### config.mk
export PLATFORM = asap7
export DESIGN_NAME = ieee_adder_sched
export DESIGN_NICKNAME = d
export VERILOG_FILES = /design/src/rtl/ieee_adder_sched.sv
export SDC_FILE = /design/constraint.sdc
export NUM_CORES = 1
export LEC_CHECK = 0
export ABC_AREA = 1
export BUFFER_PORTS_ARGS = -buffer_cell BUFx4_ASAP7_75t_R
export CAP_MARGIN = 10
export CORE_MARGIN = 0.75
export CORE_UTILIZATION = 45
export CORNER = BC
export CTS_BUF_LIST = BUFx2_ASAP7_75t_R BUFx4_ASAP7_75t_R BUFx8_ASAP7_75t_R
export DETAILED_ROUTE_END_ITERATION = 8
export PLACE_DENSITY = 0.62
export SKIP_CTS_REPAIR_TIMING = 1
export SYNTH_ARGS = -nofsm -noshare
export SYNTH_HDL_FRONTEND = slang
export SYNTH_SLANG_ARGS = --single-unit
### constraint.sdc
# times in ps, capacitances in fF
create_clock -name clk -period 2250 [get_ports clk]
set_clock_uncertainty 5 [all_clocks]
set_input_delay 562.5 -clock clk [delete_from_list [all_inputs] [get_ports clk]]
set_output_delay 562.5 -clock clk [all_outputs]
set_load 0.5 [all_outputs]
### src/rtl/ieee_adder_sched.sv
// ieee_adder_sched: two-port round-robin scheduler in front of a shared,
// three-stage IEEE-754 single-precision adder (truncating, no NaN/Inf handling).
// Each port has credit control and its own in-order response FIFO.
// Optional statistics counters are enabled by defining IEEE_SCHED_STATS_EN.
`ifndef WIDTH_NUMBER
`define WIDTH_NUMBER 32
`endif

module ieee_adder_sched #(
   parameter int PIPE_DEPTH = 3,
   parameter int OUT_DEPTH  = 2
) (
   input  logic                     clk,
   input  logic                     rst_n,
   input  logic                     a_valid,
   output logic                     a_ready,
   input  logic [`WIDTH_NUMBER-1:0] a_opx,
   input  logic [`WIDTH_NUMBER-1:0] a_opy,
   input  logic                     a_sub,
   output logic                     a_rsp_valid,
   input  logic                     a_rsp_ready,
   output logic [`WIDTH_NUMBER-1:0] a_rsp_data,
   input  logic                     b_valid,
   output logic                     b_ready,
   input  logic [`WIDTH_NUMBER-1:0] b_opx,
   input  logic [`WIDTH_NUMBER-1:0] b_opy,
   input  logic                     b_sub,
   output logic                     b_rsp_valid,
   input  logic                     b_rsp_ready,
   output logic [`WIDTH_NUMBER-1:0] b_rsp_data,
   output logic                     busy
`ifdef IEEE_SCHED_STATS_EN
   ,
   output logic [31:0]              stat_grant_a,
   output logic [31:0]              stat_grant_b,
   output logic [31:0]              stat_stall
`endif
);

   localparam int CW = $clog2(OUT_DEPTH + 1);
   localparam int PW = (OUT_DEPTH > 1) ? $clog2(OUT_DEPTH) : 1;
   localparam int W  = `WIDTH_NUMBER;

   logic [1:0]        elig;
   logic [1:0]        grant;
   logic [1:0]        rspReady;
   logic [1:0]        rspValid;
   logic [1:0][W-1:0] rspData;
   logic              lastGrantReg;   // 0 = A, 1 = B

   // Stage registers
   logic              s1Valid, s1Tag;
   logic [W-1:0]      s1X, s1Y;
   logic              s2Valid, s2Tag, s2Sign, s2EffSub;
   logic [7:0]        s2Exp, s2Diff;
   logic [23:0]       s2BigSig, s2SmallSig;
   logic              s3Valid, s3Tag;
   logic [W-1:0]      s3Sum;
   logic [PIPE_DEPTH-1:0] pipeValid;

   // Stage combinational signals
   logic              xBig;
   logic [W-1:0]      bigOp, smallOp;
   logic [23:0]       alignedSig;
   logic [24:0]       rawSum;
   logic [4:0]        msb, lzc;
   logic [22:0]       normSig;
   logic [W-1:0]      sumNext;

   assign rspReady = {b_rsp_ready, a_rsp_ready};

   // Round-robin: on a conflict the port not granted last time wins; ready is
   // forced low while reset is asserted.
   assign a_ready = rst_n & elig[0] & (~(b_valid & elig[1]) | lastGrantReg);
   assign b_ready = rst_n & elig[1] & (~(a_valid & elig[0]) | ~lastGrantReg);
   assign grant   = {b_valid & b_ready, a_valid & a_ready};

   // Remember the last port that actually handshook.
   always_ff @(posedge clk or negedge rst_n) begin
      if (!rst_n)        lastGrantReg <= 1'b1;
      else if (grant[0]) lastGrantReg <= 1'b0;
      else if (grant[1]) lastGrantReg <= 1'b1;
   end

   // S1: capture the granted operands; subtraction is folded into Y's sign.
   always_ff @(posedge clk or negedge rst_n) begin
      if (!rst_n) begin
         s1Valid <= 1'b0;
         s1Tag   <= 1'b0;
         s1X     <= '0;
         s1Y     <= '0;
      end else begin
         s1Valid <= |grant;
         if (|grant) begin
            s1Tag <= grant[1];
            s1X   <= grant[1] ? b_opx : a_opx;
            s1Y   <= (grant[1] ? b_opy : a_opy) ^ {(grant[1] ? b_sub : a_sub), {(W-1){1'b0}}};
         end
      end
   end

   // Magnitude compare picks the larger operand, so the subtract below never underflows.
   always_comb begin
      xBig    = s1X[30:0] >= s1Y[30:0];
      bigOp   = xBig ? s1X : s1Y;
      smallOp = xBig ? s1Y : s1X;
   end

   // S2: prepared sign/exponent/significands and exponent difference.
   always_ff @(posedge clk or negedge rst_n) begin
      if (!rst_n) begin
         s2Valid    <= 1'b0;
         s2Tag      <= 1'b0;
         s2Sign     <= 1'b0;
         s2EffSub   <= 1'b0;
         s2Exp      <= '0;
         s2Diff     <= '0;
         s2BigSig   <= '0;
         s2SmallSig <= '0;
      end else begin
         s2Valid    <= s1Valid;
         s2Tag      <= s1Tag;
         s2Sign     <= bigOp[31];
         s2EffSub   <= s1X[31] ^ s1Y[31];
         s2Exp      <= bigOp[30:23];
         s2Diff     <= bigOp[30:23] - smallOp[30:23];
         s2BigSig   <= {|bigOp[30:23], bigOp[22:0]};
         s2SmallSig <= {|smallOp[30:23], smallOp[22:0]};
      end
   end

   // Align, add/subtract and normalise; bits shifted out are simply dropped.
   always_comb begin
      alignedSig = s2SmallSig >> s2Diff;
      rawSum     = s2EffSub ? ({1'b0, s2BigSig} - {1'b0, alignedSig})
                            : ({1'b0, s2BigSig} + {1'b0, alignedSig});
      msb = '0;
      for (int i = 0; i < 24; i++) begin
         if (rawSum[i]) msb = 5'(i);
      end
      lzc     = 5'd23 - msb;
      normSig = rawSum[22:0] << lzc;
      sumNext = '0;
      if (rawSum[24])
         sumNext = {s2Sign, s2Exp + 8'd1, rawSum[23:1]};
      else if (rawSum[23:0] != 24'd0)
         sumNext = {s2Sign, s2Exp - {3'b000, lzc}, normSig};
   end

   // S3: register the finished sum; it is written to its port's FIFO next edge.
   always_ff @(posedge clk or negedge rst_n) begin
      if (!rst_n) begin
         s3Valid <= 1'b0;
         s3Tag   <= 1'b0;
         s3Sum   <= '0;
      end else begin
         s3Valid <= s2Valid;
         s3Tag   <= s2Tag;
         s3Sum   <= sumNext;
      end
   end

   assign pipeValid = {s3Valid, s2Valid, s1Valid};

   for (genvar gi = 0; gi < 2; gi++) begin : gPort
      logic [CW-1:0] cntReg, occReg;
      logic [PW-1:0] wrPtrReg, rdPtrReg;
      logic [W-1:0]  mem [OUT_DEPTH];
      logic          retire, pop;

      assign retire       = s3Valid && (s3Tag == 1'(gi));
      assign pop          = (occReg != '0) && rspReady[gi];
      assign elig[gi]     = cntReg < CW'(OUT_DEPTH);
      assign rspValid[gi] = occReg != '0;
      assign rspData[gi]  = rspValid[gi] ? mem[rdPtrReg] : '0;

      // Credits: in-flight plus buffered; a retire only moves an op between the two.
      always_ff @(posedge clk or negedge rst_n) begin
         if (!rst_n) cntReg <= '0;
         else        cntReg <= cntReg + CW'(grant[gi]) - CW'(pop);
      end

      // FIFO occupancy and pointers.
      always_ff @(posedge clk or negedge rst_n) begin
         if (!rst_n) begin
            occReg   <= '0;
            wrPtrReg <= '0;
            rdPtrReg <= '0;
         end else begin
            occReg <= occReg + CW'(retire) - CW'(pop);
            if (retire) wrPtrReg <= (wrPtrReg == PW'(OUT_DEPTH - 1)) ? '0 : wrPtrReg + 1'b1;
            if (pop)    rdPtrReg <= (rdPtrReg == PW'(OUT_DEPTH - 1)) ? '0 : rdPtrReg + 1'b1;
         end
      end

      // FIFO storage; stale contents are masked by the occupancy count.
      always_ff @(posedge clk) begin
         if (retire) mem[wrPtrReg] <= s3Sum;
      end
   end

   assign a_rsp_valid = rspValid[0];
   assign b_rsp_valid = rspValid[1];
   assign a_rsp_data  = rspData[0];
   assign b_rsp_data  = rspData[1];
   assign busy        = (|pipeValid) | (|rspValid);

`ifdef IEEE_SCHED_STATS_EN
   // Grant counts per port and cycles where a request waited without a handshake.
   always_ff @(posedge clk or negedge rst_n) begin
      if (!rst_n) begin
         stat_grant_a <= '0;
         stat_grant_b <= '0;
         stat_stall   <= '0;
      end else begin
         if (grant[0]) stat_grant_a <= stat_grant_a + 32'd1;
         if (grant[1]) stat_grant_b <= stat_grant_b + 32'd1;
         if ((a_valid | b_valid) && !(|grant)) stat_stall <= stat_stall + 32'd1;
      end
   end
`endif

endmodule
### asap7_excerpts/config.mk
# Some lines of asap7/config.mk
# The design's config.mk overrides what is set with ?=.
export DONT_USE_CELLS          = *x1p*_ASAP7* *xp*_ASAP7*
export DONT_USE_CELLS          += SDF* ICG*
export PLACE_DENSITY ?= 0.60
export MIN_ROUTING_LAYER       ?= M2
export MIN_CLK_ROUTING_LAYER   ?= M4
export MAX_ROUTING_LAYER       ?= M7
### asap7_excerpts/tech.lef
# Some lines of asap7/lef/asap7_tech_1x_201209.lef
LAYER M1
  TYPE ROUTING ;
  DIRECTION VERTICAL ;
  PITCH 0.036 ;
  WIDTH 0.018 ;
END M1
LAYER M2
  TYPE ROUTING ;
  DIRECTION HORIZONTAL ;
  WIDTH 0.018 ;
  PITCH 0.045 0.036 ;
END M2
LAYER M3
  TYPE ROUTING ;
  DIRECTION VERTICAL ;
  PITCH 0.036 ;
  WIDTH 0.018 ;
END M3
LAYER M4
  TYPE ROUTING ;
  DIRECTION HORIZONTAL ;
  PITCH 0.048 ;
  WIDTH 0.024 ;
END M4
LAYER M5
  TYPE ROUTING ;
  DIRECTION VERTICAL ;
  PITCH 0.048 ;
  WIDTH 0.024 ;
END M5
LAYER M6
  TYPE ROUTING ;
  DIRECTION HORIZONTAL ;
  PITCH 0.064 ;
  WIDTH 0.032 ;
END M6
LAYER M7
  TYPE ROUTING ;
  DIRECTION VERTICAL ;
  PITCH 0.064 ;
  WIDTH 0.032 ;
  TYPE ROUTING ;
  DIRECTION VERTICAL ;
END M7
# Some lines of asap7/lef/asap7sc7p5t_28_R_1x_220121a.lef
SITE asap7sc7p5t
  CLASS CORE ;
  SIZE 0.054 BY 0.270 ;
END asap7sc7p5t
### asap7_excerpts/setRC.tcl
# Some lines of asap7/setRC.tcl
# Resistance in kohm and capacitance in fF, per um of wire. Final timing uses extracted values instead.
set_layer_rc -layer M2 -resistance 4.62311E-02 -capacitance 1.84542E-01
set_layer_rc -layer M3 -resistance 3.63251E-02 -capacitance 1.53955E-01
set_layer_rc -layer M4 -resistance 2.03083E-02 -capacitance 1.89434E-01
set_layer_rc -layer M5 -resistance 1.93005E-02 -capacitance 1.71593E-01
set_layer_rc -layer M6 -resistance 1.18619E-02 -capacitance 1.76146E-01
set_layer_rc -layer M7 -resistance 1.25311E-02 -capacitance 1.47030E-01
set_wire_rc -signal -resistance 3.23151E-02 -capacitance 1.73323E-01
set_wire_rc -clock -resistance 5.13971E-02 -capacitance 1.44549E-01
### asap7_excerpts/cells.lib
/* An excerpt, not the whole library; the values are those that the flow read. Cells: for some kinds
   of gate, the type with the most total area after synthesis of the first run. It also covers part
   of the worst setup path after layout of the first run. Some of that path's arcs have their delay
   table, in full. Of an arc's conditions, only those that set its delay on the path are kept. The
   other tables are samples, cut to their first index points. Units and nominal conditions, the same
   in each file, are given once. Everything else is left out. */
/* asap7/lib/NLDM/asap7sc7p5t_INVBUF_RVT_FF_nldm_220122.lib.gz */
library (asap7sc7p5t_INVBUF_RVT_FF_nldm_211120) {
  delay_model : table_lookup;
  capacitive_load_unit (1,ff);
  leakage_power_unit : "1pW";
  time_unit : "1ps";
  voltage_unit : "1V";
  input_threshold_pct_fall : 50;
  input_threshold_pct_rise : 50;
  nom_temperature : 0;
  nom_voltage : 0.77;
  output_threshold_pct_fall : 50;
  output_threshold_pct_rise : 50;
  slew_lower_threshold_pct_fall : 10;
  slew_lower_threshold_pct_rise : 10;
  slew_upper_threshold_pct_fall : 90;
  slew_upper_threshold_pct_rise : 90;
  operating_conditions (PVT_0P77V_0C) {
    process : 1;
    temperature : 0;
    voltage : 0.77;
  }
  lu_table_template (delay_template_7x7_x1) {
    variable_1 : input_net_transition;
    variable_2 : total_output_net_capacitance;
  }
  cell (BUFx4_ASAP7_75t_R) {
    area : 0.10206;
    pin (Y) {
      direction : output;
      function : "A";
      max_capacitance : 184.32;
      timing () {
        related_pin : "A";
        timing_sense : positive_unate;
        timing_type : combinational;
        cell_fall (delay_template_7x7_x1) {
          index_1 ("5, 10, 20, 40, 80, 160, 320");
          index_2 ("2.88, 5.76, 11.52, 23.04, 46.08, 92.16, 184.32");
          values ( \
            "18.9473, 21.5124, 25.7711, 33.1743, 46.9534, 73.9535, 127.789", \
            "20.4529, 23.065, 27.3391, 34.754, 48.5328, 75.5265, 129.343", \
            "23.9217, 26.5185, 30.7907, 38.1769, 51.9492, 78.9506, 132.736", \
            "30.1347, 32.7855, 37.0947, 44.4477, 58.1987, 85.1778, 138.958", \
            "38.9961, 41.8456, 46.309, 53.9355, 67.826, 94.7909, 148.461", \
            "51.3636, 54.4924, 59.4302, 67.4496, 81.4959, 108.576, 162.229", \
            "68.7158, 72.2414, 77.7109, 86.2596, 100.606, 127.462, 180.908" \
          );
        }
      }
    }
    pin (A) {
      direction : input;
      capacitance : 0.581966;
    }
  }
}
/* asap7/lib/NLDM/asap7sc7p5t_OA_RVT_FF_nldm_211120.lib.gz */
library (asap7sc7p5t_OA_RVT_FF_nldm_211120) {
  lu_table_template (delay_template_7x7_x1) {
    variable_1 : input_net_transition;
    variable_2 : total_output_net_capacitance;
  }
  power_lut_template (power_template_7x7_x1) {
    variable_1 : input_transition_time;
    variable_2 : total_output_net_capacitance;
  }
  cell (OA211x2_ASAP7_75t_R) {
    area : 0.11664;
    pin (Y) {
      direction : output;
      function : "(A1 * B * C) + (A2 * B * C)";
      max_capacitance : 92.16;
      timing () {
        related_pin : "B";
        timing_sense : positive_unate;
        timing_type : combinational;
        when : "(A1 * A2 * C)";
        cell_fall (delay_template_7x7_x1) {
          index_1 ("5, 10, 20, 40, 80, 160, 320");
          index_2 ("1.44, 2.88, 5.76, 11.52, 23.04, 46.08, 92.16");
          values ( \
            "25.5709, 28.4498, 33.0229, 40.6906, 54.6497, 81.6411, 135.344", \
            "27.1545, 30.0301, 34.6137, 42.2793, 56.2518, 83.2508, 136.919", \
            "30.2822, 33.1619, 37.7473, 45.4664, 59.4371, 86.4662, 140.152", \
            "37.2423, 40.0897, 44.6696, 52.339, 66.1468, 93.1346, 146.809", \
            "48.6831, 51.7503, 56.5542, 64.3494, 78.3568, 105.297, 158.872", \
            "65.2794, 68.6959, 73.9071, 82.1731, 96.3258, 123.216, 176.919", \
            "90.0987, 93.9446, 99.7867, 108.586, 123.282, 150.49, 204.032" \
          );
        }
      }
    }
    pin (A1) {
      direction : input;
      capacitance : 0.541166;
    }
    pin (A2) {
      direction : input;
      capacitance : 0.570419;
    }
    pin (B) {
      direction : input;
      capacitance : 0.437017;
    }
    pin (C) {
      direction : input;
      capacitance : 0.447261;
    }
  }
  cell (OAI21x1_ASAP7_75t_R) {
    area : 0.11664;
    leakage_power () {
      value : 91.5746;
    }
    pin (Y) {
      direction : output;
      function : "(!A1 * !A2) + (!B)";
      max_capacitance : 46.08;
      internal_power () {
        related_pin : "B";
        when : "(!A1 * A2)";
        rise_power (power_template_7x7_x1) {
          index_1 ("5, 10, 20");
          index_2 ("0.72, 1.44");
          values ( \
            "0.448331, 0.457", \
            "0.437945, 0.443176", \
            "0.438069, 0.442039" \
          );
        }
      }
    }
    pin (A1) {
      direction : input;
      capacitance : 1.23921;
    }
    pin (A2) {
      direction : input;
      capacitance : 1.07892;
    }
    pin (B) {
      direction : input;
      capacitance : 1.37889;
    }
  }
}
/* asap7/lib/NLDM/asap7sc7p5t_SIMPLE_RVT_FF_nldm_211120.lib.gz */
library (asap7sc7p5t_SIMPLE_RVT_FF_nldm_250407) {
  cell (NOR2x1_ASAP7_75t_R) {
    area : 0.08748;
    cell_leakage_power : 45.8729;
    leakage_power () {
      value : 45.8729;
    }
    pin (Y) {
      direction : output;
      function : "(!A * !B)";
      max_capacitance : 46.08;
    }
    pin (A) {
      direction : input;
      capacitance : 1.08944;
    }
    pin (B) {
      direction : input;
      capacitance : 1.10419;
    }
  }
}
/* asap7/lib/NLDM/asap7sc7p5t_SEQ_RVT_FF_nldm_220123.lib */
library (asap7sc7p5t_SEQ_RVT_FF_nldm_220123) {
  power_lut_template (passive_power_template_7x1) {
    variable_1 : input_transition_time;
  }
  cell (DFFASRHQNx1_ASAP7_75t_R) {
    area : 0.37908;
    leakage_power () {
      value : 190.671;
    }
    pin (QN) {
      direction : output;
      function : "IQN";
      max_capacitance : 46.08;
    }
    pin (CLK) {
      direction : input;
      capacitance : 0.503152;
      internal_power () {
        when : "(!D * !RESETN * !SETN * !QN)";
        rise_power (passive_power_template_7x1) {
          index_1 ("5, 10");
          values ( \
            "0.3345, 0.32966" \
          );
        }
      }
    }
    pin (D) {
      direction : input;
      capacitance : 0.623429;
    }
    pin (RESETN) {
      direction : input;
      capacitance : 0.802909;
    }
    pin (SETN) {
      direction : input;
      capacitance : 1.16446;
    }
    ff (IQN,IQNN) {
      clear : "!SETN";
      clocked_on : "CLK";
      next_state : "!D";
      preset : "!RESETN";
    }
  }
}
* Use of the excerpt's cells after synthesis of the first run *
cells by type
  cell              count  area (sq um)
  DFFASRHQNx1       181    68.613
  OAI21x1           248    28.927
  NOR2x1            312    27.294
  OA211x2           40     4.666
  other types (42)  1826   196.786
  total             2607   326.286

* Cell delays on the worst setup path of the routed design of the first run *
With extracted wires. A load is pins plus wire; the timer also models wire resistance, so a delay can differ from the table's value at that load.

launch
  kind = input port to output port
  arrival at the input port = 562.5 ps

arcs
  cell     pins  edges       wire delay to the input (ps)  input transition (ps)  load (fF)  cell delay (ps)
  BUFx4    A->Y  fall->fall  0.0                           0.1                    38.39      34.6
  OA211x2  B->Y  fall->fall  14.9                          73.9                   4.26       52.0
  BUFx4    A->Y  fall->fall  0.6                           20.4                   0.74       22.1

end of the path
  data arrival time = 686.8 ps
  required time = 1682.5 ps
  path slack = 995.7 ps

==> flow_metrics.env, run 1 <==
export IMPL_status="finished clean"
export IMPL_hold_end="s3Tag"
export IMPL_cts_buffers=38
export IMPL_path_class="input port to primary output"
export IMPL_hold_viol_final=0
export IMPL_drt_total_wl_um=6960
export IMPL_clock_latency_ps=65
export IMPL_die_height_um=28.4
export IMPL_grt_max_degree=95
export IMPL_rr_endpoint="s3Sum[14]"
export IMPL_worstHoldPathType="flip-flop to flip-flop"
export IMPL_min_from="s2Tag"
export IMPL_setup_viol=0
export IMPL_wl_m2_um=2900
export IMPL_r2r_start="s2Diff[2]"
export IMPL_grt_pass1_wl_um=11000
export IMPL_max_slew_margin_pct=21.7
export IMPL_port_buffers=204
export IMPL_grt_pass1_vias=21134
export IMPL_route_detailed_drc=0
export IMPL_drv_slew=0
export IMPL_clk_pin_slew_ps=11
export IMPL_grtUsageTotal_pct=10.4
export IMPL_crit_arrival_ps=687
export IMPL_dpl_instance_area_um2=352
export IMPL_clock_path_buffers=3
export IMPL_fp_dieW_um=28.4
export IMPL_yosysSeqAreaShare_pct=32.5
export IMPL_fin_nets=3045
export IMPL_core_area_um2=719
export IMPL_final_common_cell="INVx1"
export IMPL_ant_nets=0
export IMPL_n_antenna_cell=0
export IMPL_critical_path_required_ps=1683
export IMPL_layout_common_cells="INVx1, NOR2x1, NAND2x1"
export IMPL_vias=22733
export IMPL_ff2ff_path_depth=31
export IMPL_drt_pass1_iterations=4
export IMPL_synth_main_ff_cell="DFFASRHQNx1"
export IMPL_cts_tree="done"
export IMPL_initial_core_util_pct=45.4
export IMPL_worst_pin_slew_ps=251
export IMPL_syn_area_um2=326
export IMPL_worstPathMaxFanout=41
export IMPL_dp_hpwl_um=5520
export IMPL_gr_total_overflow=0
export IMPL_area_growth_pct=11.0
export IMPL_ff2ff_setup_slack_ps=1239
export IMPL_gp_congestion=0.589
export IMPL_io_pins=205
export IMPL_drive_above_1_share_pct=21.7
export IMPL_yosys_warnings=1
export IMPL_cts_root_buf="BUFx8"
export IMPL_drt_iter0_markers=415
export IMPL_end_kind="primary output"
export IMPL_clock_fmax_mhz=797
export IMPL_syn_area_per_cell_um2=0.125
export IMPL_die_area_um2=808
export IMPL_cp_start_kind="input port"
export IMPL_synth_distinct_cells=46
export IMPL_avgRoutedWirePerCell_um=2.19
export IMPL_stdcell_area_um2=362
export IMPL_via_per_inst=7.15
export IMPL_cts_sinks=309
export IMPL_rsz0062_at_grt="no"
export IMPL_finalCritPeriodShare_pct=55.7
export IMPL_async_flop_share_pct=58.6
export IMPL_m3_length_um=3330
export IMPL_post_route_min_period_ps=1254
export IMPL_dr_wl_m4_um=568
export IMPL_htree_levels=2
export IMPL_netlist_instances=2607
export IMPL_drv_cap=0
export IMPL_holdPathStages=1
export IMPL_fin_tns_setup_ps=0
export IMPL_n_fill_cell=3822
export IMPL_ys_ff_latch=309
export IMPL_num_rows=99
## logic make-up after synthesis
group	count (synthesis)	synth area share (%)
other	1	0.0134
AND/OR/NAND/NOR	776	22.9
buffers and inverters	478	8.04
XOR/XNOR	85	4.18
AO/OA/AOI/OAI	945	31.7
adder cells (fa/ha/maj)	13	0.635
flip-flops	309	32.5
## sequential cells by signal (all words and copies together) (netlist names), 8 cells and up
register / flops
gPort.mem: 128
s1X: 32
s1Y: 32
s3Sum: 32
s2BigSig: 24
s2SmallSig: 24
s2Diff: 8
s2Exp: 8
## per-stage QoR
step | hold WS [ps] | instances | worst slack (ps) | util [%]
final | 26.5 | 3181 | 996 | 50.4
after global routing | 27.4 | 3181 | 990 | 50.4
after CTS | 26.7 | 3181 | 1000 | 50.4
after detailed placement | 26.4 | 3112 | 1001 | 49.0
after global placement | 26.1 | 3112 | 1001 | 49.0
after floorplan | 25.8 | 2787 | 1076 | -
## worst max-delay path by stage
stage	cells after the start	endpoint	from	slack (ps)
after floorplan	3	b_ready	a_valid	1076
after global placement	3	b_ready	rst_n	1001
after CTS	3	b_ready	rst_n	1000
final	3	b_ready	rst_n	996
after detailed placement	3	b_ready	rst_n	1001
after global routing	3	b_ready	rst_n	990
## cells in the mapped netlist, types with 5 or more instances
master	n	share of area, %
BUFx3	13	0.35
INVx2	12	0.21
AOI21x1	221	7.9
XOR2x2	61	3.0
INVx1	323	4.3
OAI22x1	19	0.85
NAND2x2	18	0.80
AND4x1	5	0.16
BUFx6f	8	0.36
OA21x2	102	3.2
FAx1	5	0.31
AND2x2	25	0.67
AOI22x1	5	0.22
XNOR2x2	24	1.2
OR2x2	47	1.3
DFFASRHQNx1	181	21
DFFHQNx1	128	11
NOR2x1	312	8.4
BUFx2	115	2.6
OA211x2	40	1.4
AO21x1	240	6.4
NOR3x1	13	0.64
NAND3x1	50	2.5
OR3x1	10	0.27
AND3x1	22	0.59
AO22x1	62	2.5
MAJx2	8	0.32
NAND2x1	260	7.0
OAI21x1	248	8.9
## cell type report
type / count / area, µm² / share of cell area [%]
repair buffers: 217 / 22.1 / 6.10
clock inverters: 10 / 0.671 / 0.185
multi-input cells: 1819 / 194 / 53.6
clock buffers: 59 / 8.98 / 2.48
inverters: 338 / 15.1 / 4.16
flip-flops and latches: 309 / 106 / 29.3
well taps: 248 / 7.23 / 2.00
tie cells: 181 / 7.92 / 2.19
## critical path, stage by stage
cell and delay (ps):
BUFx4 35, OA211x2 52, BUFx4 22
## per-layer routing
layer | track usage [%] | vias to the layer above | share of wire, %
M1 | - | 8989 | -
M2 | 26.2 | 12562 | 42
M3 | 20.6 | 1029 | 48
M4 | 2.55 | 153 | 8.2
M5 | 1.76 | 0 | 2.3
M6 | 0 | 0 | 0
M7 | 0 | - | 0
Power of run 1 is not shown: default switching activity piles up to over one toggle a cycle in this logic, so the estimate is an artifact.
==> inputs of run 2 (changes only) <==
ABC_AREA = 0   (was 1)
PLACE_DENSITY = 0.64   (was 0.62)
clock period = 1119 ps   (was 2250 ps; I/O delays follow)
==> run 2 against run 1 <==
Net effect:
- area after synthesis decreased by 0.17%
- non-clock buffer count increased by 3
- die area decreased by 0.17%
- worst hold slack got worse by 0.12 ps
- design area decreased by 1.1%
- sequential share of layout area increased by 0.32 points
- wire length increased by 8.1%
- global-route usage increased by 0.55 points
- critical path type is now flip-flop to flip-flop
==> flow_metrics.env, run 2 <==
export IMPL_status="finished clean"
export IMPL_die_height_um=28.4
export IMPL_drt_pass1_iterations=7
export IMPL_m2_usage_pct=27.1
export IMPL_grtUsageTotal_pct=11.0
export IMPL_grt_m3_usage_pct=22.3
export IMPL_synthTopCellsByCount="NAND2x1, INVx1, OA21x2"
export IMPL_grt_pass1_vias=21861
export IMPL_ys_ff_latch=309
export IMPL_worstPathMaxFanout=22
export IMPL_finalCritPeriodShare_pct=85.7
export IMPL_clk_pin_slew_ps=12
export IMPL_io_pins=205
export IMPL_cp_start_kind="flip-flop"
export IMPL_clock_fmax_mhz=1040
export IMPL_r2r_start="s2Diff[1]"
export IMPL_dp_hpwl_um=5650
export IMPL_netlist_instances=2508
export IMPL_drv_cap=0
export IMPL_min_from="s2Sign"
export IMPL_clock_path_buffers=3
export IMPL_initial_core_util_pct=45.3
export IMPL_end_kind="flip-flop"
export IMPL_cts_sinks=309
export IMPL_layout_common_cells="NAND2x1, INVx1, OA21x2"
export IMPL_setup_viol=0
export IMPL_top_register="gPort.mem"
export IMPL_synth_distinct_cells=55
export IMPL_critical_path_required_ps=1163
export IMPL_fin_tns_setup_ps=0
export IMPL_synthAdderAreaFrac_pct=1.28
export IMPL_area_growth_pct=9.96
export IMPL_worstSetupStartpoint="s2Diff[1]"
export IMPL_worstHoldPathType="flip-flop to flip-flop"
export IMPL_cts_buffers=39
export IMPL_layout_cells_non_filler=3048
export IMPL_vias=24332
export IMPL_final_common_cell="NAND2x1"
export IMPL_critical_path_max_stage_delay_ps=86
export IMPL_synth_xor_area_share_pct=4.58
export IMPL_gr_total_overflow=0
export IMPL_fin_nets=2915
export IMPL_yosysTopAreaCellShare_pct=21.1
export IMPL_synth_largest_area_cell="DFFASRHQNx1"
export IMPL_num_rows=99
export IMPL_cts_root_buf="BUFx8"
export IMPL_hold_viol_final=0
export IMPL_async_flop_share_pct=58.6
export IMPL_syn_area_um2=326
export IMPL_syn_area_per_cell_um2=0.130
export IMPL_synth_simple_area_share_pct=21.8
export IMPL_n_antenna_cell=0
export IMPL_rsz0062_at_grt="no"
export IMPL_drv_slew=0
export IMPL_port_buffers=204
export IMPL_route_detailed_drc=0
export IMPL_grt_pass1_wl_um=11600
export IMPL_drive_above_1_share_pct=36.4
export IMPL_m3_length_um=3690
export IMPL_post_route_min_period_ps=959
export IMPL_m4_usage_pct=2.38
export IMPL_ant_nets=0
export IMPL_die_area_um2=807
export IMPL_drt_iter0_markers=809
export IMPL_synth_comb_area_leader="compound AO/OA/AOI/OAI gates"
export IMPL_core_area_um2=719
export IMPL_htree_levels=2
export IMPL_worst_pin_slew_ps=230
export IMPL_drt_total_wl_um=7520
export IMPL_synthTopCellsByArea="DFFASRHQNx1, DFFHQNx1, NAND2x1, OA21x2, OA211x2"
export IMPL_crit_arrival_ps=1003
export IMPL_cpMostUsedCell="FAx1"
export IMPL_slowest_stage="DFFASRHQNx1"
export IMPL_cts_tree="done"
export IMPL_yosysSeqAreaShare_pct=32.5
export IMPL_path_class="flip-flop to flip-flop"
export IMPL_yosys_warnings=1
export IMPL_synth_compound_area_share_pct=32.0
export IMPL_grt_busiest_layer="M2"
export IMPL_max_slew_margin_pct=28.1
export IMPL_fp_dieW_um=28.4
export IMPL_gp_congestion=0.610
export IMPL_grt_max_degree=115
export IMPL_avgRoutedWirePerCell_um=2.47
export IMPL_synth_main_ff_cell="DFFASRHQNx1"
export IMPL_wl_m2_um=2990
export IMPL_dr_wl_m4_um=656
export IMPL_clock_latency_ps=66
export IMPL_via_per_inst=7.98
export IMPL_post_place_cells=2981
export IMPL_synth_most_common_cell="NAND2x1"
export IMPL_largest_reg_flops=128
## run 2: logic make-up (layout without fill, tap and decap cells)
logic type / after synthesis / after routing
compound gates: 873 / 873
xor+xnor: 93 / 93
fa+ha+maj: 29 / 29
buf+inv: 428 / 540
flops: 309 / 309
other cells: 1 / 181
simple gates: 775 / 775
## run 2: layout make-up
| cell class | count | area (µm²) |
|---|---|---|
| Multi-Input combinational cell | 1770 | 195 |
| Timing Repair Buffer | 220 | 22.3 |
| Fill cell | 3694 | 361 |
| Inverter | 253 | 11.1 |
| Clock inverter | 15 | 1.05 |
| Tie cell | 181 | 7.92 |
| Clock buffer | 52 | 7.98 |
| Sequential cell | 309 | 106 |
| Tap cell | 248 | 7.23 |
## run 2: path summary, 6_finish.rpt
check | endpoint | slack (ps) | cells after the start
max | s3Sum[27] | 160 | 30
min | s3Sum[31] | 26 | 1
max reg2reg | s3Sum[27] | 160 | 30
min reg2reg | s3Sum[31] | 26 | 1
max in group asynchronous | s2SmallSig[0] | 766 | 2
min in group asynchronous | s3Sum[21] | 220 | 1
## run 2: routing by layer
layer / vias to the layer above / share of wire [%]
M1: 9194 / -
M2: 13493 / 40
M3: 1438 / 49
M4: 207 / 8.7
M5: 0 / 2.4
M6: 0 / 0
M7: - / 0
## run 2: metrics by stage
| stage | cell area (µm²) | util (%) | setup slack [ps] | hold slack, ps |
|---|---|---|---|---|
| 5_1_grt | 358 | 49.8 | 129 | 27.9 |
| 6_report | 358 | 49.8 | 160 | 26.4 |
| 4_1_cts | 358 | 49.8 | 170 | 26.6 |
| 3_5_place_dp | 349 | 48.6 | 175 | 26.4 |
| 3_3_place_gp | 349 | 48.6 | 189 | 26.1 |
| 2_1_floorplan | 334 | - | 332 | 25.8 |
## run 2: critical path, delay by kind of cell, from the launching register on
family / cells / cell delay (ps)
xor gates and xnor gates: 2 / 56
AOI/OAI and AO/OA: 11 / 246
DFF: 1 / 86
and+or+nand+nor: 7 / 218
adders and majority gates: 6 / 196
buffers and inverters: 4 / 124
Power of run 2 is left out for the same reason.
==> inputs of run 3 (changes only) <==
CORE_UTILIZATION = 56   (was 45)
PLACE_DENSITY = 0.77   (was 0.64)
==> run 3 against run 2 <==
Net effect:
- global-route usage grew 2.0 points
- first-iteration DRC count shrank 13%
- sequential cell count stayed put
- non-clock buffer count increased by 2
- via count rose by 1.7%
- wire length shrank 4.5%
- core utilization increased by 12 points
- critical path type unchanged
- critical endpoint unchanged
==> flow_metrics.env, run 3 (synthesis results as in run 2) <==
export IMPL_status="finished clean"
export IMPL_grt_max_degree=94
export IMPL_cpMostUsedCell="FAx1"
export IMPL_avgRoutedWirePerCell_um=2.41
export IMPL_fp_dieW_um=25.6
export IMPL_worstHoldPathType="flip-flop to flip-flop"
export IMPL_rsz0062_at_grt="no"
export IMPL_die_height_um=25.6
export IMPL_initial_core_util_pct=56.3
export IMPL_grt_pass1_vias=21615
export IMPL_route_detailed_drc=0
export IMPL_hold_viol_final=0
export IMPL_cts_root_buf="BUFx8"
export IMPL_layout_common_cells="NAND2x1, INVx1, OA21x2"
export IMPL_core_area_um2=579
export IMPL_grtUsageTotal_pct=13.0
export IMPL_htree_levels=2
export IMPL_dp_hpwl_um=5410
export IMPL_path_class="flip-flop to flip-flop"
export IMPL_cts_sinks=309
export IMPL_final_common_cell="NAND2x1"
export IMPL_n_fill_cell=2992
export IMPL_drv_cap=0
export IMPL_gp_congestion=0.616
export IMPL_max_slew_margin_pct=25.3
export IMPL_drt_pass1_iterations=5
export IMPL_area_growth_pct=9.57
export IMPL_port_buffers=204
export IMPL_io_pins=205
export IMPL_slowest_stage="DFFASRHQNx1"
export IMPL_cp_start_kind="flip-flop"
export IMPL_critPathBufInv=5
export IMPL_die_area_um2=656
export IMPL_critical_path_max_stage_delay_ps=88
export IMPL_setup_viol=0
export IMPL_gr_total_overflow=0
export IMPL_drv_slew=0
export IMPL_worst_pin_slew_ps=239
export IMPL_via_per_inst=8.30
export IMPL_n_antenna_cell=0
export IMPL_crit_arrival_ps=989
export IMPL_num_rows=89
export IMPL_largest_reg_flops=128
export IMPL_ant_nets=0
export IMPL_cts_buffers=37
export IMPL_clock_fmax_mhz=1060
export IMPL_worstPathMaxFanout=31
export IMPL_vias=24752
export IMPL_drt_total_wl_um=7180
export IMPL_clk_pin_slew_ps=12
export IMPL_fin_tns_setup_ps=0
export IMPL_drt_iter0_markers=705
export IMPL_grt_pass1_wl_um=11100
export IMPL_drive_above_1_share_pct=36.5
export IMPL_post_route_min_period_ps=945
export IMPL_critical_path_required_ps=1163
export IMPL_clock_latency_ps=67
export IMPL_finalCritPeriodShare_pct=84.4
export IMPL_cts_tree="done"
export IMPL_path_delay_family="compound AO/OA/AOI/OAI gates"
export IMPL_end_kind="flip-flop"
export IMPL_top_register="gPort.mem"
export IMPL_fin_nets=2915
export IMPL_clock_path_buffers=3
run 3: path summary, 6_finish.rpt:
check / startpoint / endpoint / slack (ps) / cells past startpoint
setup / recovery: s2Diff[1] / s3Sum[27] / 174 / 31
min in group asynchronous: rst_n / s2BigSig[2] / 211 / 1
setup reg to reg: s2Diff[1] / s3Sum[27] / 174 / 31
hold reg to reg: s2Valid / s3Valid / 26 / 1
hold / removal: s2Valid / s3Valid / 26 / 1
max in group asynchronous: rst_n / s3Sum[11] / 730 / 3
run 3: through the flow:
stage	cell area (µm²)	hold slack [ps]	setup WS, ps	utilization [%]	instances
3_5_place_dp	347	26.1	194	60.0	2913
6_report	357	26.2	174	61.7	2981
4_1_cts	357	26.2	188	61.7	2981
3_3_place_gp	347	25.9	211	60.0	2913
5_1_grt	357	27.8	154	61.7	2981
2_1_floorplan	334	25.8	332	-	2688
run 3: final cells by class:
cell class / count / area, µm² / area share, %
multi-input cells: 1770 / 195 / 54.5
flip-flops and latches: 309 / 106 / 29.7
repair buffers: 222 / 22.4 / 6.27
inverters: 253 / 11.1 / 3.11
clock buffers: 55 / 8.53 / 2.39
tie cells: 181 / 7.92 / 2.22
well taps: 178 / 5.19 / 1.45
clock inverters: 13 / 1.17 / 0.327
run 3: layer usage:
metal,routed length [µm],GRT usage (%)
M2,2610,31.7
M3,3530,26.1
M4,848,3.17
M5,191,2.47
M6,3,0
M7,0,0
Power of run 3 is left out for the same reason.
